## config.mk

```make
export PLATFORM = asap7
export DESIGN_NAME = hazard_unit
export DESIGN_NICKNAME = d
export VERILOG_FILES = /design/src/rtl/hazard_unit.sv
export SDC_FILE = /design/constraint.sdc
export NUM_CORES = 1
export LEC_CHECK = 0
export BUFFER_PORTS_ARGS = -buffer_cell BUFx2_ASAP7_75t_R
export CAP_MARGIN = 20
export CORE_ASPECT_RATIO = 1.2
export CORE_UTILIZATION = 35
export CORNER = BC
export DETAILED_ROUTE_END_ITERATION = 12
export GPL_ROUTABILITY_DRIVEN = 1
export PLACE_DENSITY_LB_ADDON = 0.1
export SETUP_SLACK_MARGIN = 15.0
export SLEW_MARGIN = 20
export SYNTH_ARGS = -nofsm -noshare
export SYNTH_HDL_FRONTEND = slang
export SYNTH_SLANG_ARGS = --single-unit
export TNS_END_PERCENT = 50
```

## constraint.sdc

```tcl
# times in ps, capacitances in fF
create_clock -name clk -period 213 [get_ports clk]
set_input_delay 21.3 -clock clk [delete_from_list [all_inputs] [get_ports clk]]
set_output_delay 21.3 -clock clk [all_outputs]
set_load 0.5 [all_outputs]
```

## src/rtl/hazard_unit.sv

```systemverilog
// hazard_unit: pipeline hazard controller for the PC, IF/ID and ID/EX registers.
// Detects load-use hazards (ID vs. load in EX) and EX-resolved branch
// mispredictions, and holds the stall or flush for a parameterised number
// of cycles with a small counter-driven FSM. Control outputs are Mealy.
//
// Parameters:
//   LOAD_LATENCY  total stall cycles per load-use hazard (1..15)
//   FLUSH_CYCLES  total flush cycles per misprediction (1..15)
// Ports:
//   clk, reset           clock, synchronous active-high reset
//   id_rs1/rs2_addr_i    source register indices of the ID instruction
//   id_rs1/rs2_use_i     ID instruction actually reads rs1 / rs2
//   ex_reg_wr_addr_i     destination register of the EX instruction
//   ex_reg_wr_sig_i      EX instruction writes the register file
//   ex_is_load_i         EX instruction is a load
//   ex_br_mispred_i      EX branch/jump resolved against its prediction
//   pc_stall_o           hold PC
//   if_id_stall_o        hold IF/ID
//   if_id_flush_o        clear IF/ID to NOP
//   id_ex_bubble_o       insert bubble into ID/EX
//   stall_cnt_o          stall-cycle performance counter
//   flush_cnt_o          misprediction performance counter
// Build option:
//   HAZARD_PERF_CNT_EN   when defined, builds the two performance counters;
//                        otherwise stall_cnt_o / flush_cnt_o are tied to 0.
module hazard_unit #(
  parameter int unsigned LOAD_LATENCY = 1,
  parameter int unsigned FLUSH_CYCLES = 1
) (
  input  logic        clk,
  input  logic        reset,
  input  logic [4:0]  id_rs1_addr_i,
  input  logic [4:0]  id_rs2_addr_i,
  input  logic        id_rs1_use_i,
  input  logic        id_rs2_use_i,
  input  logic [4:0]  ex_reg_wr_addr_i,
  input  logic        ex_reg_wr_sig_i,
  input  logic        ex_is_load_i,
  input  logic        ex_br_mispred_i,
  output logic        pc_stall_o,
  output logic        if_id_stall_o,
  output logic        if_id_flush_o,
  output logic        id_ex_bubble_o,
  output logic [31:0] stall_cnt_o,
  output logic [31:0] flush_cnt_o
);

  localparam int unsigned CNT_W  = 4;
  localparam int unsigned PERF_W = 32;

  // First cycle is spent in RUN, so the hold states cover the remainder.
  localparam logic [CNT_W-1:0] STALL_RELOAD = CNT_W'(LOAD_LATENCY - 1);
  localparam logic [CNT_W-1:0] FLUSH_RELOAD = CNT_W'(FLUSH_CYCLES - 1);
  localparam logic             STALL_MULTI  = (LOAD_LATENCY > 1);
  localparam logic             FLUSH_MULTI  = (FLUSH_CYCLES > 1);

  typedef enum logic [1:0] {
    ST_RUN   = 2'd0,
    ST_STALL = 2'd1,
    ST_FLUSH = 2'd2
  } state_e;

  state_e           state_q, state_d;
  logic [CNT_W-1:0] cnt_q, cnt_d;
  logic             load_use_c;
  logic             stall_c;
  logic             flush_c;

  // x0 never carries a hazard.
  assign load_use_c = ex_is_load_i & ex_reg_wr_sig_i & (ex_reg_wr_addr_i != 5'd0) &
                      ((id_rs1_use_i & (id_rs1_addr_i == ex_reg_wr_addr_i)) |
                       (id_rs2_use_i & (id_rs2_addr_i == ex_reg_wr_addr_i)));

  // State register.
  always_ff @(posedge clk) begin
    if (reset) begin
      state_q <= ST_RUN;
      cnt_q   <= '0;
    end else begin
      state_q <= state_d;
      cnt_q   <= cnt_d;
    end
  end

  // Next-state logic; a mispredict always wins and (re)starts the flush.
  always_comb begin
    state_d = state_q;
    cnt_d   = cnt_q;
    if (ex_br_mispred_i) begin
      state_d = FLUSH_MULTI ? ST_FLUSH : ST_RUN;
      cnt_d   = FLUSH_RELOAD;
    end else begin
      unique case (state_q)
        ST_RUN: begin
          if (load_use_c && STALL_MULTI) begin
            state_d = ST_STALL;
            cnt_d   = STALL_RELOAD;
          end
        end
        ST_STALL, ST_FLUSH: begin
          if (cnt_q <= 4'd1) begin
            state_d = ST_RUN;
            cnt_d   = '0;
          end else begin
            cnt_d = cnt_q - 4'd1;
          end
        end
        default: begin
          state_d = ST_RUN;
          cnt_d   = '0;
        end
      endcase
    end
  end

  // Output logic; flush masks stall, and reset masks everything.
  always_comb begin
    flush_c = 1'b0;
    stall_c = 1'b0;
    if (!reset) begin
      flush_c = ex_br_mispred_i | (state_q == ST_FLUSH);
      stall_c = !flush_c & ((state_q == ST_STALL) | ((state_q == ST_RUN) & load_use_c));
    end
  end

  assign pc_stall_o     = stall_c;
  assign if_id_stall_o  = stall_c;
  assign if_id_flush_o  = flush_c;
  assign id_ex_bubble_o = stall_c | flush_c;

`ifdef HAZARD_PERF_CNT_EN
  logic [PERF_W-1:0] stall_cnt_q, stall_cnt_d;
  logic [PERF_W-1:0] flush_cnt_q, flush_cnt_d;

  // Free-running wrap-around performance counters.
  always_comb begin
    stall_cnt_d = stall_cnt_q + PERF_W'(stall_c);
    flush_cnt_d = flush_cnt_q + PERF_W'(ex_br_mispred_i);
  end

  always_ff @(posedge clk) begin
    if (reset) begin
      stall_cnt_q <= '0;
      flush_cnt_q <= '0;
    end else begin
      stall_cnt_q <= stall_cnt_d;
      flush_cnt_q <= flush_cnt_d;
    end
  end

  // Read as zero for the whole reset window, including its first cycle.
  assign stall_cnt_o = reset ? '0 : stall_cnt_q;
  assign flush_cnt_o = reset ? '0 : flush_cnt_q;
`else
  assign stall_cnt_o = '0;
  assign flush_cnt_o = '0;
`endif

endmodule

```

## asap7_excerpts/config.mk

```make
# Excerpt of asap7/config.mk
# The design's config.mk overrides what is set with ?=.
export DONT_USE_CELLS          = *x1p*_ASAP7* *xp*_ASAP7*
export DONT_USE_CELLS          += SDF* ICG*
export MIN_ROUTING_LAYER       ?= M2
export MIN_CLK_ROUTING_LAYER   ?= M4
export MAX_ROUTING_LAYER       ?= M7
```

## asap7_excerpts/tech.lef

```lef
# Excerpt of asap7/lef/asap7_tech_1x_201209.lef
LAYER M1
  TYPE ROUTING ;
  DIRECTION VERTICAL ;
  PITCH 0.036 ;
  WIDTH 0.018 ;
END M1
LAYER M2
  TYPE ROUTING ;
  DIRECTION HORIZONTAL ;
  WIDTH 0.018 ;
  PITCH 0.045 0.036 ;
END M2
LAYER M3
  TYPE ROUTING ;
  DIRECTION VERTICAL ;
  PITCH 0.036 ;
  WIDTH 0.018 ;
END M3
LAYER M4
  TYPE ROUTING ;
  DIRECTION HORIZONTAL ;
  PITCH 0.048 ;
  WIDTH 0.024 ;
END M4
LAYER M5
  TYPE ROUTING ;
  DIRECTION VERTICAL ;
  PITCH 0.048 ;
  WIDTH 0.024 ;
END M5
LAYER M6
  TYPE ROUTING ;
  DIRECTION HORIZONTAL ;
  PITCH 0.064 ;
  WIDTH 0.032 ;
END M6
LAYER M7
  TYPE ROUTING ;
  DIRECTION VERTICAL ;
  PITCH 0.064 ;
  WIDTH 0.032 ;
  TYPE ROUTING ;
  DIRECTION VERTICAL ;
END M7
# Excerpt of asap7/lef/asap7sc7p5t_28_R_1x_220121a.lef
SITE asap7sc7p5t
  CLASS CORE ;
  SIZE 0.054 BY 0.270 ;
END asap7sc7p5t
```

## asap7_excerpts/setRC.tcl

```tcl
# Excerpt of asap7/setRC.tcl
# kohm/um and fF/um, for estimates until the routed wires are extracted.
set_layer_rc -layer M2 -resistance 4.62311E-02 -capacitance 1.84542E-01
set_layer_rc -layer M3 -resistance 3.63251E-02 -capacitance 1.53955E-01
set_layer_rc -layer M4 -resistance 2.03083E-02 -capacitance 1.89434E-01
set_layer_rc -layer M5 -resistance 1.93005E-02 -capacitance 1.71593E-01
set_layer_rc -layer M6 -resistance 1.18619E-02 -capacitance 1.76146E-01
set_layer_rc -layer M7 -resistance 1.25311E-02 -capacitance 1.47030E-01
set_wire_rc -signal -resistance 3.23151E-02 -capacitance 1.73323E-01
set_wire_rc -clock -resistance 5.13971E-02 -capacitance 1.44549E-01
```

## asap7_excerpts/cells.lib

```liberty
/* An excerpt, not the whole library; the values are those that the flow read. It holds, for a
   selection of cell families, the type with the most total area after synthesis of the first run.
   Some cells of the worst setup path after synthesis of the first run are included. Some of that
   path's arcs have their delay table, with only the index points near the path's slews and loads.
   Of an arc's conditions, only those that set its delay on the path are kept. Further tables are
   examples, with their first few index points only. Units and nominal conditions, the same in each
   file, are given once. Other cells, attributes and tables are omitted. */
/* asap7/lib/NLDM/asap7sc7p5t_AO_RVT_FF_nldm_211120.lib.gz */
library (asap7sc7p5t_AO_RVT_FF_nldm_211120) {
  delay_model : table_lookup;
  capacitive_load_unit (1,ff);
  leakage_power_unit : "1pW";
  time_unit : "1ps";
  voltage_unit : "1V";
  nom_temperature : 0;
  nom_voltage : 0.77;
  operating_conditions (PVT_0P77V_0C) {
    process : 1;
    temperature : 0;
    voltage : 0.77;
  }
  lu_table_template (delay_template_7x7_x1) {
    variable_1 : input_net_transition;
    variable_2 : total_output_net_capacitance;
  }
  cell (AO32x1_ASAP7_75t_R) {
    area : 0.11664;
    leakage_power () {
      value : 81.0493;
    }
    pin (Y) {
      direction : output;
      function : "(A1 * A2 * A3) + (B1 * B2)";
      max_capacitance : 46.08;
      timing () {
        related_pin : "A2";
        timing_sense : positive_unate;
        timing_type : combinational;
        when : "(A1 * A3 * B1 * !B2)";
        cell_rise (delay_template_7x7_x1) {
          index_1 ("5, 10");
          index_2 ("0.72, 1.44");
          values ( \
            "16.745, 19.3636", \
            "17.7697, 20.3911" \
          );
        }
      }
    }
    pin (A1) {
      direction : input;
      capacitance : 0.555933;
      rise_capacitance : 0.551033;
      fall_capacitance : 0.555933;
    }
    pin (A2) {
      direction : input;
      capacitance : 0.469737;
      rise_capacitance : 0.469737;
      fall_capacitance : 0.466388;
    }
    pin (A3) {
      direction : input;
      capacitance : 0.517448;
      rise_capacitance : 0.517448;
      fall_capacitance : 0.513832;
    }
    pin (B1) {
      direction : input;
      capacitance : 0.485909;
      rise_capacitance : 0.485159;
      fall_capacitance : 0.485909;
    }
    pin (B2) {
      direction : input;
      capacitance : 0.443089;
      rise_capacitance : 0.443089;
      fall_capacitance : 0.437955;
    }
  }
}
/* asap7/lib/NLDM/asap7sc7p5t_INVBUF_RVT_FF_nldm_220122.lib.gz */
library (asap7sc7p5t_INVBUF_RVT_FF_nldm_211120) {
  lu_table_template (delay_template_7x7_x1) {
    variable_1 : input_net_transition;
    variable_2 : total_output_net_capacitance;
  }
  power_lut_template (power_template_7x7_x1) {
    variable_1 : input_transition_time;
    variable_2 : total_output_net_capacitance;
  }
  cell (BUFx2_ASAP7_75t_R) {
    area : 0.0729;
    leakage_power () {
      value : 86.9786;
    }
    pin (Y) {
      direction : output;
      function : "A";
      max_capacitance : 92.16;
      timing () {
        related_pin : "A";
        timing_sense : positive_unate;
        timing_type : combinational;
        cell_rise (delay_template_7x7_x1) {
          index_1 ("5, 10");
          index_2 ("1.44, 2.88");
          values ( \
            "12.833, 15.1458", \
            "14.375, 16.6819" \
          );
        }
      }
      internal_power () {
        related_pin : "A";
        rise_power (power_template_7x7_x1) {
          index_1 ("5, 10");
          index_2 ("1.44, 2.88");
          values ( \
            "0.225307, 0.235589", \
            "0.218563, 0.227516" \
          );
        }
      }
    }
    pin (A) {
      direction : input;
      capacitance : 0.577042;
      rise_capacitance : 0.577042;
      fall_capacitance : 0.576706;
    }
  }
}
/* asap7/lib/NLDM/asap7sc7p5t_SIMPLE_RVT_FF_nldm_211120.lib.gz */
library (asap7sc7p5t_SIMPLE_RVT_FF_nldm_250407) {
  lu_table_template (delay_template_7x7) {
    variable_1 : input_net_transition;
    variable_2 : total_output_net_capacitance;
  }
  cell (AND3x2_ASAP7_75t_R) {
    area : 0.10206;
    pin (Y) {
      direction : output;
      function : "(A * B * C)";
      max_capacitance : 92.16;
      timing () {
        related_pin : "B";
        timing_sense : positive_unate;
        timing_type : combinational;
        cell_rise (delay_template_7x7) {
          index_1 ("10, 20");
          index_2 ("1.44, 2.88");
          values ( \
            "21.4611, 24.3906", \
            "23.4622, 26.3911" \
          );
        }
      }
    }
    pin (A) {
      direction : input;
      capacitance : 0.654126;
      rise_capacitance : 0.653265;
      fall_capacitance : 0.654126;
    }
    pin (B) {
      direction : input;
      capacitance : 0.612335;
      rise_capacitance : 0.612335;
      fall_capacitance : 0.60135;
    }
    pin (C) {
      direction : input;
      capacitance : 0.645518;
      rise_capacitance : 0.645518;
      fall_capacitance : 0.633676;
    }
  }
  cell (AND4x1_ASAP7_75t_R) {
    area : 0.10206;
    cell_leakage_power : 60.849;
    leakage_power () {
      value : 60.849;
    }
    pin (Y) {
      direction : output;
      function : "(A * B * C * D)";
      max_capacitance : 46.08;
      timing () {
        related_pin : "C";
        timing_sense : positive_unate;
        timing_type : combinational;
        cell_rise (delay_template_7x7) {
          index_1 ("5, 10, 20");
          index_2 ("0.72, 1.44, 2.88");
          values ( \
            "21.228, 24.1138, 28.9572", \
            "21.9798, 24.868, 29.7015", \
            "23.4164, 26.2972, 31.1271" \
          );
        }
      }
    }
    pin (A) {
      direction : input;
      capacitance : 0.65759;
      rise_capacitance : 0.656388;
      fall_capacitance : 0.65759;
    }
    pin (B) {
      direction : input;
      capacitance : 0.613859;
      rise_capacitance : 0.613859;
      fall_capacitance : 0.603316;
    }
    pin (C) {
      direction : input;
      capacitance : 0.612111;
      rise_capacitance : 0.612111;
      fall_capacitance : 0.600632;
    }
    pin (D) {
      direction : input;
      capacitance : 0.630056;
      rise_capacitance : 0.630056;
      fall_capacitance : 0.617848;
    }
  }
  cell (XNOR2x2_ASAP7_75t_R) {
    area : 0.16038;
    cell_leakage_power : 154.365;
    leakage_power () {
      value : 154.365;
    }
    pin (Y) {
      direction : output;
      function : "(A * B) + (!A * !B)";
      max_capacitance : 92.16;
      timing () {
        related_pin : "A";
        timing_sense : non_unate;
        timing_type : combinational;
        cell_rise (delay_template_7x7) {
          index_1 ("5, 10");
          index_2 ("1.44, 2.88");
          values ( \
            "20.7353, 23.0027", \
            "21.8907, 24.1635" \
          );
        }
      }
    }
    pin (A) {
      direction : input;
      capacitance : 1.08224;
      rise_capacitance : 1.07583;
      fall_capacitance : 1.08224;
    }
    pin (B) {
      direction : input;
      capacitance : 1.01434;
      rise_capacitance : 1.01434;
      fall_capacitance : 0.918217;
    }
  }
}
```

; The excerpt's cells in the synthesized netlist of the first run
[synth_cells_by_type]
columns = lib_cell, n, total_area_um2
row1 = BUFx2, 65, 4.738
row2 = XNOR2x2, 6, 0.962
row3 = AND4x1, 3, 0.306
row4 = AO32x1, 1, 0.117
row5 = AND3x2, 1, 0.102
row6 = types not in the excerpt (6), 11, 1.225
row7 = all cells, 87, 7.450

; Worst setup path after synthesis of the first run, arc by arc
; OpenSTA, ideal clock, no wires.
[synth_path_start]
kind = input -> output
port_arrival_ps = 21.3
[synth_path_arcs]
columns = lib_cell, pins, edges, input_transition_ps, output_load_fF, arc_delay_ps
row1 = XNOR2x2, A to Y, fall to rise, 0.0, 0.61, 18.3
row2 = AND4x1, C to Y, rise to rise, 6.5, 0.47, 20.5
row3 = AO32x1, A2 to Y, rise to rise, 8.9, 1.23, 19.4
row4 = AND3x2, B to Y, rise to rise, 12.9, 1.08, 21.3
row5 = BUFx2, A to Y, rise to rise, 9.2, 0.50, 12.6
[synth_capture]
arrival_ps = 113.4
required_time_ps = 191.7
setup_slack_ps = 78.3

==> reports/results.txt, run 1 <==
The die is 7.05 µm tall. The top cell type's share of synthesized area is 63.6%. The share of synthesized cell area in and, or, nand and nor gates works out to 9.39%. After detailed routing, the average wire length per cell comes to 1.10 µm. At the end of routability-driven placement, the weighted congestion stood at 0.490. The layout-stage area growth over the synthesis result was 11.9%; the fraction of final layout cells with drive strength greater than 1 was 31.8%. The logs give 0 µm² for the area taken by flip-flops and latches and 11 for the post-synthesis cell type count.

Gates resized during post-CTS repair numbered 0. During placement, the flow inserted port buffers numbering 25. Detailed placement finished with a half-perimeter wire length of 164 µm. STA classifies the critical path endpoint as an output port. The most used routing layer was M4. 90 I/O pins were placed. The run gives 95.3% as the worst slew margin relative to its limit.

The post-synthesis sequential area ratio was 0%; the number of max-cap violations was 0. The tools report the final net count as 134. In this run the post-CTS setup repair buffer count came out at 0. Setup repair after global routing left no endpoint under its margin.

The flow ran to the end, and the final reports show no timing, DRC or antenna violations. The number of antenna diodes in the final layout is 0. The highest ir drop seen on vdd came out at 0.759 mV. The final max-slew violation count was 0; the total power of the final layout was 32.5 µW.

The mapped netlist covers 7.45 µm². For the count of clock buffers in the final design, the log shows 0. Synthesized area divided by synthesized cell count: 0.0856 µm². The signal on the critical path passes through BUFx2 > XNOR2x2 > AND4x1 > AO32x1 > AND3x2 > BUFx2. The fraction of M2 tracks used by global routing was 5.14%. The final layout contains routed wiring with a total length of 161 µm. The worst hold path class was input port to output port.

Among the stages of the critical path, the cell type that occurs most often is BUFx2_ASAP7_75t_R. The tools report the M3 track demand over resource in global routing as 3.98%. The first global-routing pass estimated 224 µm of wire. The tools report the core utilization of the finished layout as 41.3%. The main combinational cell family by area after synthesis was buffers and inverters.

Final worst-path cycle share: 72.7%. At the pin with the least slew margin, the transition time is 15.1 ps. The tools report the required time reported for the critical path endpoint as 192 ps. The remaining antenna violation count is 0, and the arrival time of data at the critical path endpoint is 134 ps. Entering global routing, the biggest net connects 4 pins. The kind of cell with the highest combined delay along the critical path is simple AND/OR/NAND/NOR gates. For the total congestion overflow after global routing, the log shows 0. Along the worst path, the maximum fanout reaches 3. The run gives 2 as the total iterations of the first detailed-routing run.

The number of sequential cells is 0, and the total vias in the final route is 509. For the core box area, the log shows 20.2 µm². The cell type contributing the most total cell area after synthesis was BUFx2_ASAP7_75t_R. After detailed routing, the number of vias per cell comes to 3.49.

The share of the synthesized netlist area taken by xor and xnor gates is 22.3%, and the number of cells on the critical path is 6. The tools report the number of global-route vias before repair as 586. The initial core utilization is 36.9%, and the count of warnings emitted by yosys is 1. The width of the chip was 6.21 µm; the highest achievable clock rate was 6460 MHz. For this design the ratio of total power to cell area is 3890 nW/µm². The tools report the overall routing resource usage as 3.82%. The timing startpoint of the critical path is ex_reg_wr_addr_i[2].

The count of final hold-check violations came out at 0. The setup total negative slack is 0 ps. The critical path is of the input port to output port type.

The number of hold buffers added after CTS was 0. The run gives 0 as the count of endpoints failing setup in the final report. In this run the core area contains 18 standard-cell rows. The synthesized netlist devotes 2.94% of its cell area to compound gates. Counting the fill cells in the layout gives 128.

The synthesized instance count came out at 87. Library cell contributing the largest single delay on the critical path: XNOR2x2_ASAP7_75t_R. The largest single stage delay on the critical path is 22 ps. The smallest clock period supported by the final layout is computed as 155 ps. Critical path capture point: if_id_stall_o. The critical path contains buffers and inverters numbering 2 combined. The synthesized netlist devotes 0% of its cell area to adder and majority cells. For the initial DRC count, the log shows 4. Critical path launch point type: an input port. M4 routing resource usage after global routing: 6.44%. The die covers 43.8 µm². In this run the static leakage power is 3.44 nW.

By area the synthesized netlist is led by BUFx2_ASAP7_75t_R, XNOR2x2_ASAP7_75t_R, XNOR2x1_ASAP7_75t_R. For the DRC violation count after routing, the log shows 0.
==> layout make-up <==
cell class	instances	area, µm²	area share (%)
inverter	2	0.0875	1.05
timing repair buffer	25	1.82	21.9
tie	64	2.80	33.6
tap	36	1.05	12.6
multi-input combinational	19	2.58	30.9
==> layout by cell type (no fill, tap or decap) <==
master	Yosys	routed
TIELOx1_ASAP7_75t_R	1	64
BUFx2_ASAP7_75t_R	65	25
XNOR2x2_ASAP7_75t_R	6	6
XNOR2x1_ASAP7_75t_R	4	4
AND4x1_ASAP7_75t_R	3	3
INVx1_ASAP7_75t_R	2	2
AND2x2_ASAP7_75t_R	2	2
AO32x1_ASAP7_75t_R	1	1
OR5x1_ASAP7_75t_R	1	1
AND3x2_ASAP7_75t_R	1	1
AO21x2_ASAP7_75t_R	1	1
==> report_power, final <==
group	internal (mW)	switching [mW]	total [mW]
combinational	0.0183	0.0142	0.0325
sequential	0	0	0
clock	0	0	0
==> cell usage after synthesis <==
library cell	number
XNOR2x2_ASAP7_75t_R	6
AND2x2_ASAP7_75t_R	2
OR5x1_ASAP7_75t_R	1
XNOR2x1_ASAP7_75t_R	4
TIELOx1_ASAP7_75t_R	1
BUFx2_ASAP7_75t_R	65
INVx1_ASAP7_75t_R	2
AO32x1_ASAP7_75t_R	1
AO21x2_ASAP7_75t_R	1
AND3x2_ASAP7_75t_R	1
AND4x1_ASAP7_75t_R	3
==> how the worst min path moves through the flow <==
| stage | slack (ps) | to | start | cells after the start |
|---|---|---|---|---|
| floorplan | 55 | if_id_flush_o | ex_br_mispred_i | 1 |
| global placement | 80 | if_id_flush_o | ex_br_mispred_i | 3 |
| detailed placement | 80 | if_id_flush_o | ex_br_mispred_i | 3 |
| CTS | 80 | if_id_flush_o | ex_br_mispred_i | 3 |
| global route | 81 | if_id_flush_o | ex_br_mispred_i | 3 |
| finish | 80 | if_id_flush_o | ex_br_mispred_i | 3 |
==> layer usage <==
| layer | vias to the layer above | wire length (µm) | part of all wire (%) |
|---|---|---|---|
| M1 | 185 | - | - |
| M2 | 194 | 33 | 20 |
| M3 | 91 | 40 | 25 |
| M4 | 39 | 55 | 34 |
| M5 | 0 | 32 | 20 |
| M6 | 0 | 0 | 0 |
| M7 | - | 0 | 0 |
==> metrics by stage <==
stage / setup WS [ps] / cell area (µm²) / hold WS, ps / cells
global route: 54.5 / 8.34 / 81.2 / 146
detailed placement: 58.0 / 8.34 / 80.5 / 146
finish: 58.2 / 8.34 / 80.2 / 146
floorplan: 78.3 / 10.2 / 55.0 / 150
global placement: 58.0 / 8.34 / 80.3 / 146
CTS: 57.5 / 8.34 / 80.5 / 146
==> cells by family (layout without fill, tap and decap cells) <==
family,after synthesis,in the layout
xor+xnor,10,10
buf+inv,67,27
other cells,1,64
simple gates,7,7
compound gates,2,2
Power figures use the tool's default switching activity.
==> inputs of run 2 (changes only) <==
--- a/config.mk
+++ b/config.mk
@@ -8,7 +8,7 @@
 export BUFFER_PORTS_ARGS = -buffer_cell BUFx2_ASAP7_75t_R
 export CAP_MARGIN = 20
 export CORE_ASPECT_RATIO = 1.2
-export CORE_UTILIZATION = 35
+export CORE_UTILIZATION = 29
 export CORNER = BC
 export DETAILED_ROUTE_END_ITERATION = 12
 export GPL_ROUTABILITY_DRIVEN = 1
==> constraint.sdc (replaced) <==
# times in ps, capacitances in fF
create_clock -name clk -period 140 [get_ports clk]
set_input_delay 14 -clock clk [delete_from_list [all_inputs] [get_ports clk]]
set_output_delay 14 -clock clk [all_outputs]
set_load 0.5 [all_outputs]
==> run 2 against run 1 <==
Against the previous run:
- routed wire length increased by 3.1%
- utilization is 3.2 points lower
- worst hold slack worse by 14 ps
- setup slack worse by 53 ps
==> reports/results.txt, run 2 (same netlist as run 1, synthesis figures left out) <==
The flow ran to the end, and the final reports show no timing, DRC or antenna violations. The logs give 0 (unchanged) for the count of inserted antenna diode cells and 0 (unchanged) for the count of clock buffers in the final design. The total placed cells including tap cells is 151 (+3.4%), and the DRC violation count after routing is 0 (unchanged). The logs give 2.58 µm² (unchanged) for the total area of multi-input combinational cells and 161 (+26%) for the layout filler cell count.

Critical path capture point: if_id_stall_o. Dividing the final minimum period by the clock period gives 96.0%. For this run, the top clock speed supported by timing is 7440 MHz.

The power density over the cells was 6330 nW/µm² (+62%). The layout-stage area growth over the synthesis result came out at 26.6%. The logs give 586 (unchanged) for the number of global-route vias before repair and 0 (unchanged) for the remaining antenna violation count. The initial DRC count is 0 (-4). STA classifies the critical path endpoint as an output port. The wire length after detailed routing was 166 µm (+3.1%); the total congestion overflow after global routing was 0 (unchanged). The slew of the pin with the lowest slew margin was 14.9 ps (-0.195 ps).

In this run the worst setup path begins at ex_reg_wr_addr_i[1]. The largest fanout on the critical path works out to 3 (unchanged). For the post-layout instance count excluding filler cells, the log shows 151 (+3.4%). The tools report the required time reported for the critical path endpoint as 126 ps (-66 ps). STA classifies the critical path startpoint as an input port. The count of final hold-check violations was 0 (unchanged); the overall routing resource usage was 3.34% (-0.48 points). The run gives 95.3% (about the same) as the worst slew margin relative to its limit. The cts-stage hold buffer count was 0 (unchanged); the number of core rows was 20 (+2). The arrival time of data at the critical path endpoint is 120 ps (-13 ps). The area taken by flip-flops and latches is 0 µm² (unchanged), and the worst setup timing slack at the placement stage is -0.427 ps (-58.4 ps).

The path class of the tightest hold or removal check is input port to output port. The number of sequential cells is 0 (unchanged), and the first-pass GRT wire length is 227 µm (+1.3%). In the layout the commonest cells are TIELOx1_ASAP7_75t_R, BUFx2_ASAP7_75t_R, XNOR2x2_ASAP7_75t_R.

The count of buffers from port buffering is 25 (unchanged). The die area is 50.0 µm² (+14%), and the highest ir drop seen on vdd is 1.49 mV (+97%). The final weighted congestion in routability-driven placement came out at 0.508 (+3.7%). The library cell used most frequently in the layout, excluding fill and tap cells, is TIELOx1_ASAP7_75t_R.

The fraction of final layout cells with drive strength greater than 1 is 32.4% (+0.61 points). The worst hold slack was 65.8 ps (-14.4 ps); the initial core utilization was 30.1% (-6.8 points). The vertical die dimension is 7.55 µm (+7.1%). The total iterations of the first detailed-routing run is 1 (-1). Setup repair after global routing could not meet its margin everywhere.

The per-cell routed wire length was 1.10 µm (-0.31%); the total vias in the final route was 526 (+3.3%). The width of the chip was 6.63 µm (+6.7%). The logs give 0 (unchanged) for the count of endpoints failing setup in the final report and 0 (unchanged) for the final max-slew violation count. The minimum period implied by the final worst setup slack is 134 ps, and the final worst slack is 5.65 ps (-52.5 ps). The run gives 90 (unchanged) as the number of I/O pins. The run gives 4 (unchanged) as the pin count of the biggest net entering global routing.

The final net count came out at 135 (+0.75%). For the cell leakage power, the log shows 4.57 nW (+33%). The post-detailed-route via-to-cell ratio works out to 3.48 (about the same).

For the core box area, the log shows 24.8 µm² (+23%). The number of max-cap violations came out at 0 (unchanged). The setup path with the least slack is of type input port to output port.
[run 2: cell count changes in the layout (fill, tap and decap cells not counted), sizes merged]
cell and delta:
BUF +1
[run 2: area by class of cell]
class | count | share of cell area [%]
well taps | 40 | 12.4
repair buffers | 26 | 29.7
tie cells | 64 | 29.7
inverters | 2 | 0.927
multi-input cells | 19 | 27.4
[run 2: timing repair]
action | CTS | global route
setup buffers | 0 | 0
pin swaps | 9 | 4
endpoints found under the setup margin | 3 | 3
gates resized for setup | 20 | 5
[run 2: power breakdown]
group / leakage, nW / internal (mW) / switching, mW
Combinational: 4.57 / 0.0379 / 0.0218
Clock: 0 / 0 / 0
Sequential: 0 / 0 / 0
Total: 4.57 / 0.0379 / 0.0218
[run 2: worst min-delay path by stage]
| stage | from | to | slack (ps) | cells after the start |
|---|---|---|---|---|
| 2_1_floorplan | ex_br_mispred_i | if_id_flush_o | 40 | 1 |
| 4_1_cts | ex_br_mispred_i | if_id_flush_o | 66 | 3 |
| 3_5_place_dp | ex_br_mispred_i | if_id_flush_o | 66 | 3 |
| 6_report | ex_br_mispred_i | if_id_flush_o | 66 | 3 |
| 5_1_grt | ex_br_mispred_i | if_id_flush_o | 67 | 3 |
| 3_3_place_gp | ex_br_mispred_i | if_id_flush_o | 66 | 3 |
[run 2: metal layers]
| metal | part of all wire [%] | GRT usage [%] | wire, µm | vias to the layer above |
|---|---|---|---|---|
| M7 | 0 | 0 | 0 | - |
| M6 | 0 | 0 | 0 | 0 |
| M5 | 17 | 3.69 | 28 | 0 |
| M4 | 34 | 5.70 | 56 | 38 |
| M3 | 26 | 3.43 | 43 | 97 |
| M2 | 22 | 4.92 | 37 | 203 |
| M1 | - | - | - | 188 |
[run 2: through the flow]
| step | instance area [µm²] | util [%] | setup TNS (ps) | total power [mW] |
|---|---|---|---|---|
| 2_1_floorplan | 10.2 | - | 0 | 0.0660 |
| 3_3_place_gp | 8.60 | 34.7 | -1.98 | 0.0495 |
| 3_5_place_dp | 8.60 | 34.7 | -0.811 | 0.0493 |
| 4_1_cts | 9.21 | 37.2 | 0 | 0.0558 |
| 5_1_grt | 9.43 | 38.1 | 0 | 0.0633 |
| 6_report | 9.43 | 38.1 | 0 | 0.0597 |
[run 2: critical path, stage by stage]
cell and delay, ps:
BUFx12f_ASAP7_75t_R 10, XNOR2x2_ASAP7_75t_R 19, AND4x1_ASAP7_75t_R 21, AO32x1_ASAP7_75t_R 21, AND3x2_ASAP7_75t_R 23, BUFx3_ASAP7_75t_R 12
==> inputs of run 3 (changes only) <==
--- a/config.mk
+++ b/config.mk
@@ -5,7 +5,7 @@
 export SDC_FILE = /design/constraint.sdc
 export NUM_CORES = 1
 export LEC_CHECK = 0
-export BUFFER_PORTS_ARGS = -buffer_cell BUFx2_ASAP7_75t_R
+export BUFFER_PORTS_ARGS = -buffer_cell BUFx4_ASAP7_75t_R
 export CAP_MARGIN = 20
 export CORE_ASPECT_RATIO = 1.2
 export CORE_UTILIZATION = 29
==> run 3 against run 2 <==
Against the previous run:
- fmax is 2.1% lower
- non-clock buffer count stayed put
- routed wire length stayed put
- combinational power is 7.9% higher
- sequential share of layout area stayed put
- worst hold slack better by 6.5 ps
- flip-flop and latch count stayed put
- via count is 0.76% lower
- clock-buffer cell count stayed put
- final area is 5.7% higher
==> reports/results.txt, run 3 (same netlist as run 1, synthesis figures left out) <==
The flow ran to the end, and the final reports show no timing, DRC or antenna violations. The power density over the cells came out at 6460 nW/µm² (+2.1%). The overall routing resource usage was 3.57% (+0.23 points). Setup repair after global routing could not meet its margin everywhere. The final max-slew violation count is 0 (unchanged), and the fraction of M2 tracks used by global routing is 5.85% (+0.93 points). The buffers inserted during post-CTS setup optimization was 0 (unchanged). The core box area is 24.8 µm² (unchanged). The final worst slack came out at 2.74 ps (-2.91 ps). The critical path is of the input port to output port type. The run gives 72.3 ps (+6.51 ps) as the worst hold slack. The run gives 0 (unchanged) as the number of max-cap violations. The M3 wire length was 44 µm (+2.3%). The final net count is 135 (unchanged).

The library cells used most frequently in the layout, excluding fill and tap cells, are TIELOx1_ASAP7_75t_R, BUFx4f_ASAP7_75t_R, BUFx4_ASAP7_75t_R. Leading cell type in the layout, fill and taps excluded: TIELOx1_ASAP7_75t_R. The logs give 0 (unchanged) for the count of final hold-check violations and 0 (unchanged) for the DRC violation count after routing.

The tools report the worst setup timing slack at the placement stage as -7.91 ps (-7.48 ps). The M4 routing resource usage after global routing was 5.27% (-0.43 points); the count of clock buffers in the final design was 0 (unchanged). The total iterations of the first detailed-routing run was 2 (+1); the initial DRC count was 4 (+4). The minimum period implied by the final worst setup slack was 137 ps (+2.91 ps); the final weighted congestion in routability-driven placement was 0.494 (-2.8%). The total power of the final layout is 64.4 µW (+7.9%), and the total vias in the final route is 522 (-0.76%). The number of core rows came out at 20 (unchanged).

From synthesis to final layout, the design area changed by 33.9%. The slew of the pin with the lowest slew margin is 14.7 ps (-0.190 ps), and the total area of multi-input combinational cells is 2.58 µm² (unchanged). Critical path launch point type: an input port. The highest ir drop seen on vdd was 1.66 mV (+11%).

Traced cell by cell, the critical path runs through BUFx12f > XNOR2x2 > AND4x1 > AO32x1 > AND3x2 > BUFx6f. The highest achievable clock rate is 7290 MHz (-2.1%). The fraction of final layout cells with drive strength greater than 1 is 32.4% (unchanged). STA classifies the critical path endpoint as an output port. The most used routing layer was M2. The tools report the arrival time of data at the critical path endpoint as 123 ps (+3 ps). For the worst slew margin relative to its limit, the log shows 95.4% (about the same). The largest fanout on the critical path is 3 (unchanged), and the vertical die dimension is 7.55 µm (unchanged). The count of buffers from port buffering was 25 (unchanged). The logs give 0 (unchanged) for the cts-stage hold buffer count and 166 µm (unchanged) for the wire length after detailed routing. The post-detailed-route via-to-cell ratio was 3.46 (-0.76%); the count of inserted antenna diode cells was 0 (unchanged). The logs give 0 (unchanged) for the count of endpoints failing setup in the final report and 50.0 µm² (unchanged) for the die area.

For this design, the slowest cell found on the critical path is AND3x2_ASAP7_75t_R. The tools report the core utilization of the finished layout as 40.2% (+2.2 points). Number of I/O pins: 90 (unchanged).

For the M3 track demand over resource in global routing, the log shows 4.12% (+0.69 points). The run gives 0 µm² (unchanged) as the area taken by flip-flops and latches. Summed over all nets, the half-perimeter wirelength after detailed placement is 170 µm. The number of global-route vias before repair was 600 (+2.4%).

The tools report the total congestion overflow after global routing as 0 (unchanged). For the initial core utilization, the log shows 30.1% (unchanged). The stage delay of the slowest cell on the critical path is 25 ps (+3 ps). The M2 routed wirelength after detailed routing is 38 µm (+2.7%), and the width of the chip is 6.63 µm (unchanged). The per-cell routed wire length works out to 1.10 µm (unchanged).

The number of sequential cells came out at 0 (unchanged). The logs give 5.18 nW (+13%) for the cell leakage power and 0 ps (unchanged) for the setup total negative slack. For the required time reported for the critical path endpoint, the log shows 126 ps (about the same). The first-pass GRT wire length was 240 µm (+5.7%); the pin count of the biggest net entering global routing was 4 (unchanged).

The final worst-path cycle share works out to 98.0% (+2.1 points). Worst hold path class: input port to output port. The remaining antenna violation count came out at 0 (unchanged).

The layout filler cell count was 163 (+1.2%). The M4 routed wirelength is 53 µm (-5.4%).
==> run 3: path summary, 6_finish.rpt <==
check,cells after the start,from,end,slack (ps)
max,6,ex_reg_wr_addr_i[2],if_id_stall_o,3
min,4,ex_br_mispred_i,pc_stall_o,72
==> run 3: stage by stage <==
stage,instances,instance area [µm²]
after floorplan,150,10.2
after global placement,151,9.33
after detailed placement,151,9.33
after CTS,151,9.94
after global routing,151,9.97
final,151,9.97
==> run 3: layer usage <==
metal	up-vias	share of wire, %
M4	38	32
M7	-	0
M5	0	17
M6	0	0
M1	184	-
M2	207	23
M3	93	27
==> run 3: repair_timing <==
action,in CTS,in global routing
endpoints found under the setup margin,3,3
pin swaps,14,4
resized for setup,23,1
==> run 3: layout make-up <==
class / instances / share of cell area, %
well taps: 40 / 11.7
tie cells: 64 / 28.1
inverters: 2 / 0.877
multi-input cells: 19 / 25.9
repair buffers: 26 / 33.5
==> run 3: power breakdown <==
group | internal (mW) | switching, mW
clock | 0 | 0
sequential | 0 | 0
combinational | 0.0425 | 0.0219
==> run 3: worst max-delay path, delay by kind of cell <==
kind / cells / cell delay, ps
AO/OA/AOI/OAI: 1 / 21
XOR/XNOR: 1 / 20
AND/OR/NAND/NOR: 2 / 45
buffers and inverters: 2 / 23
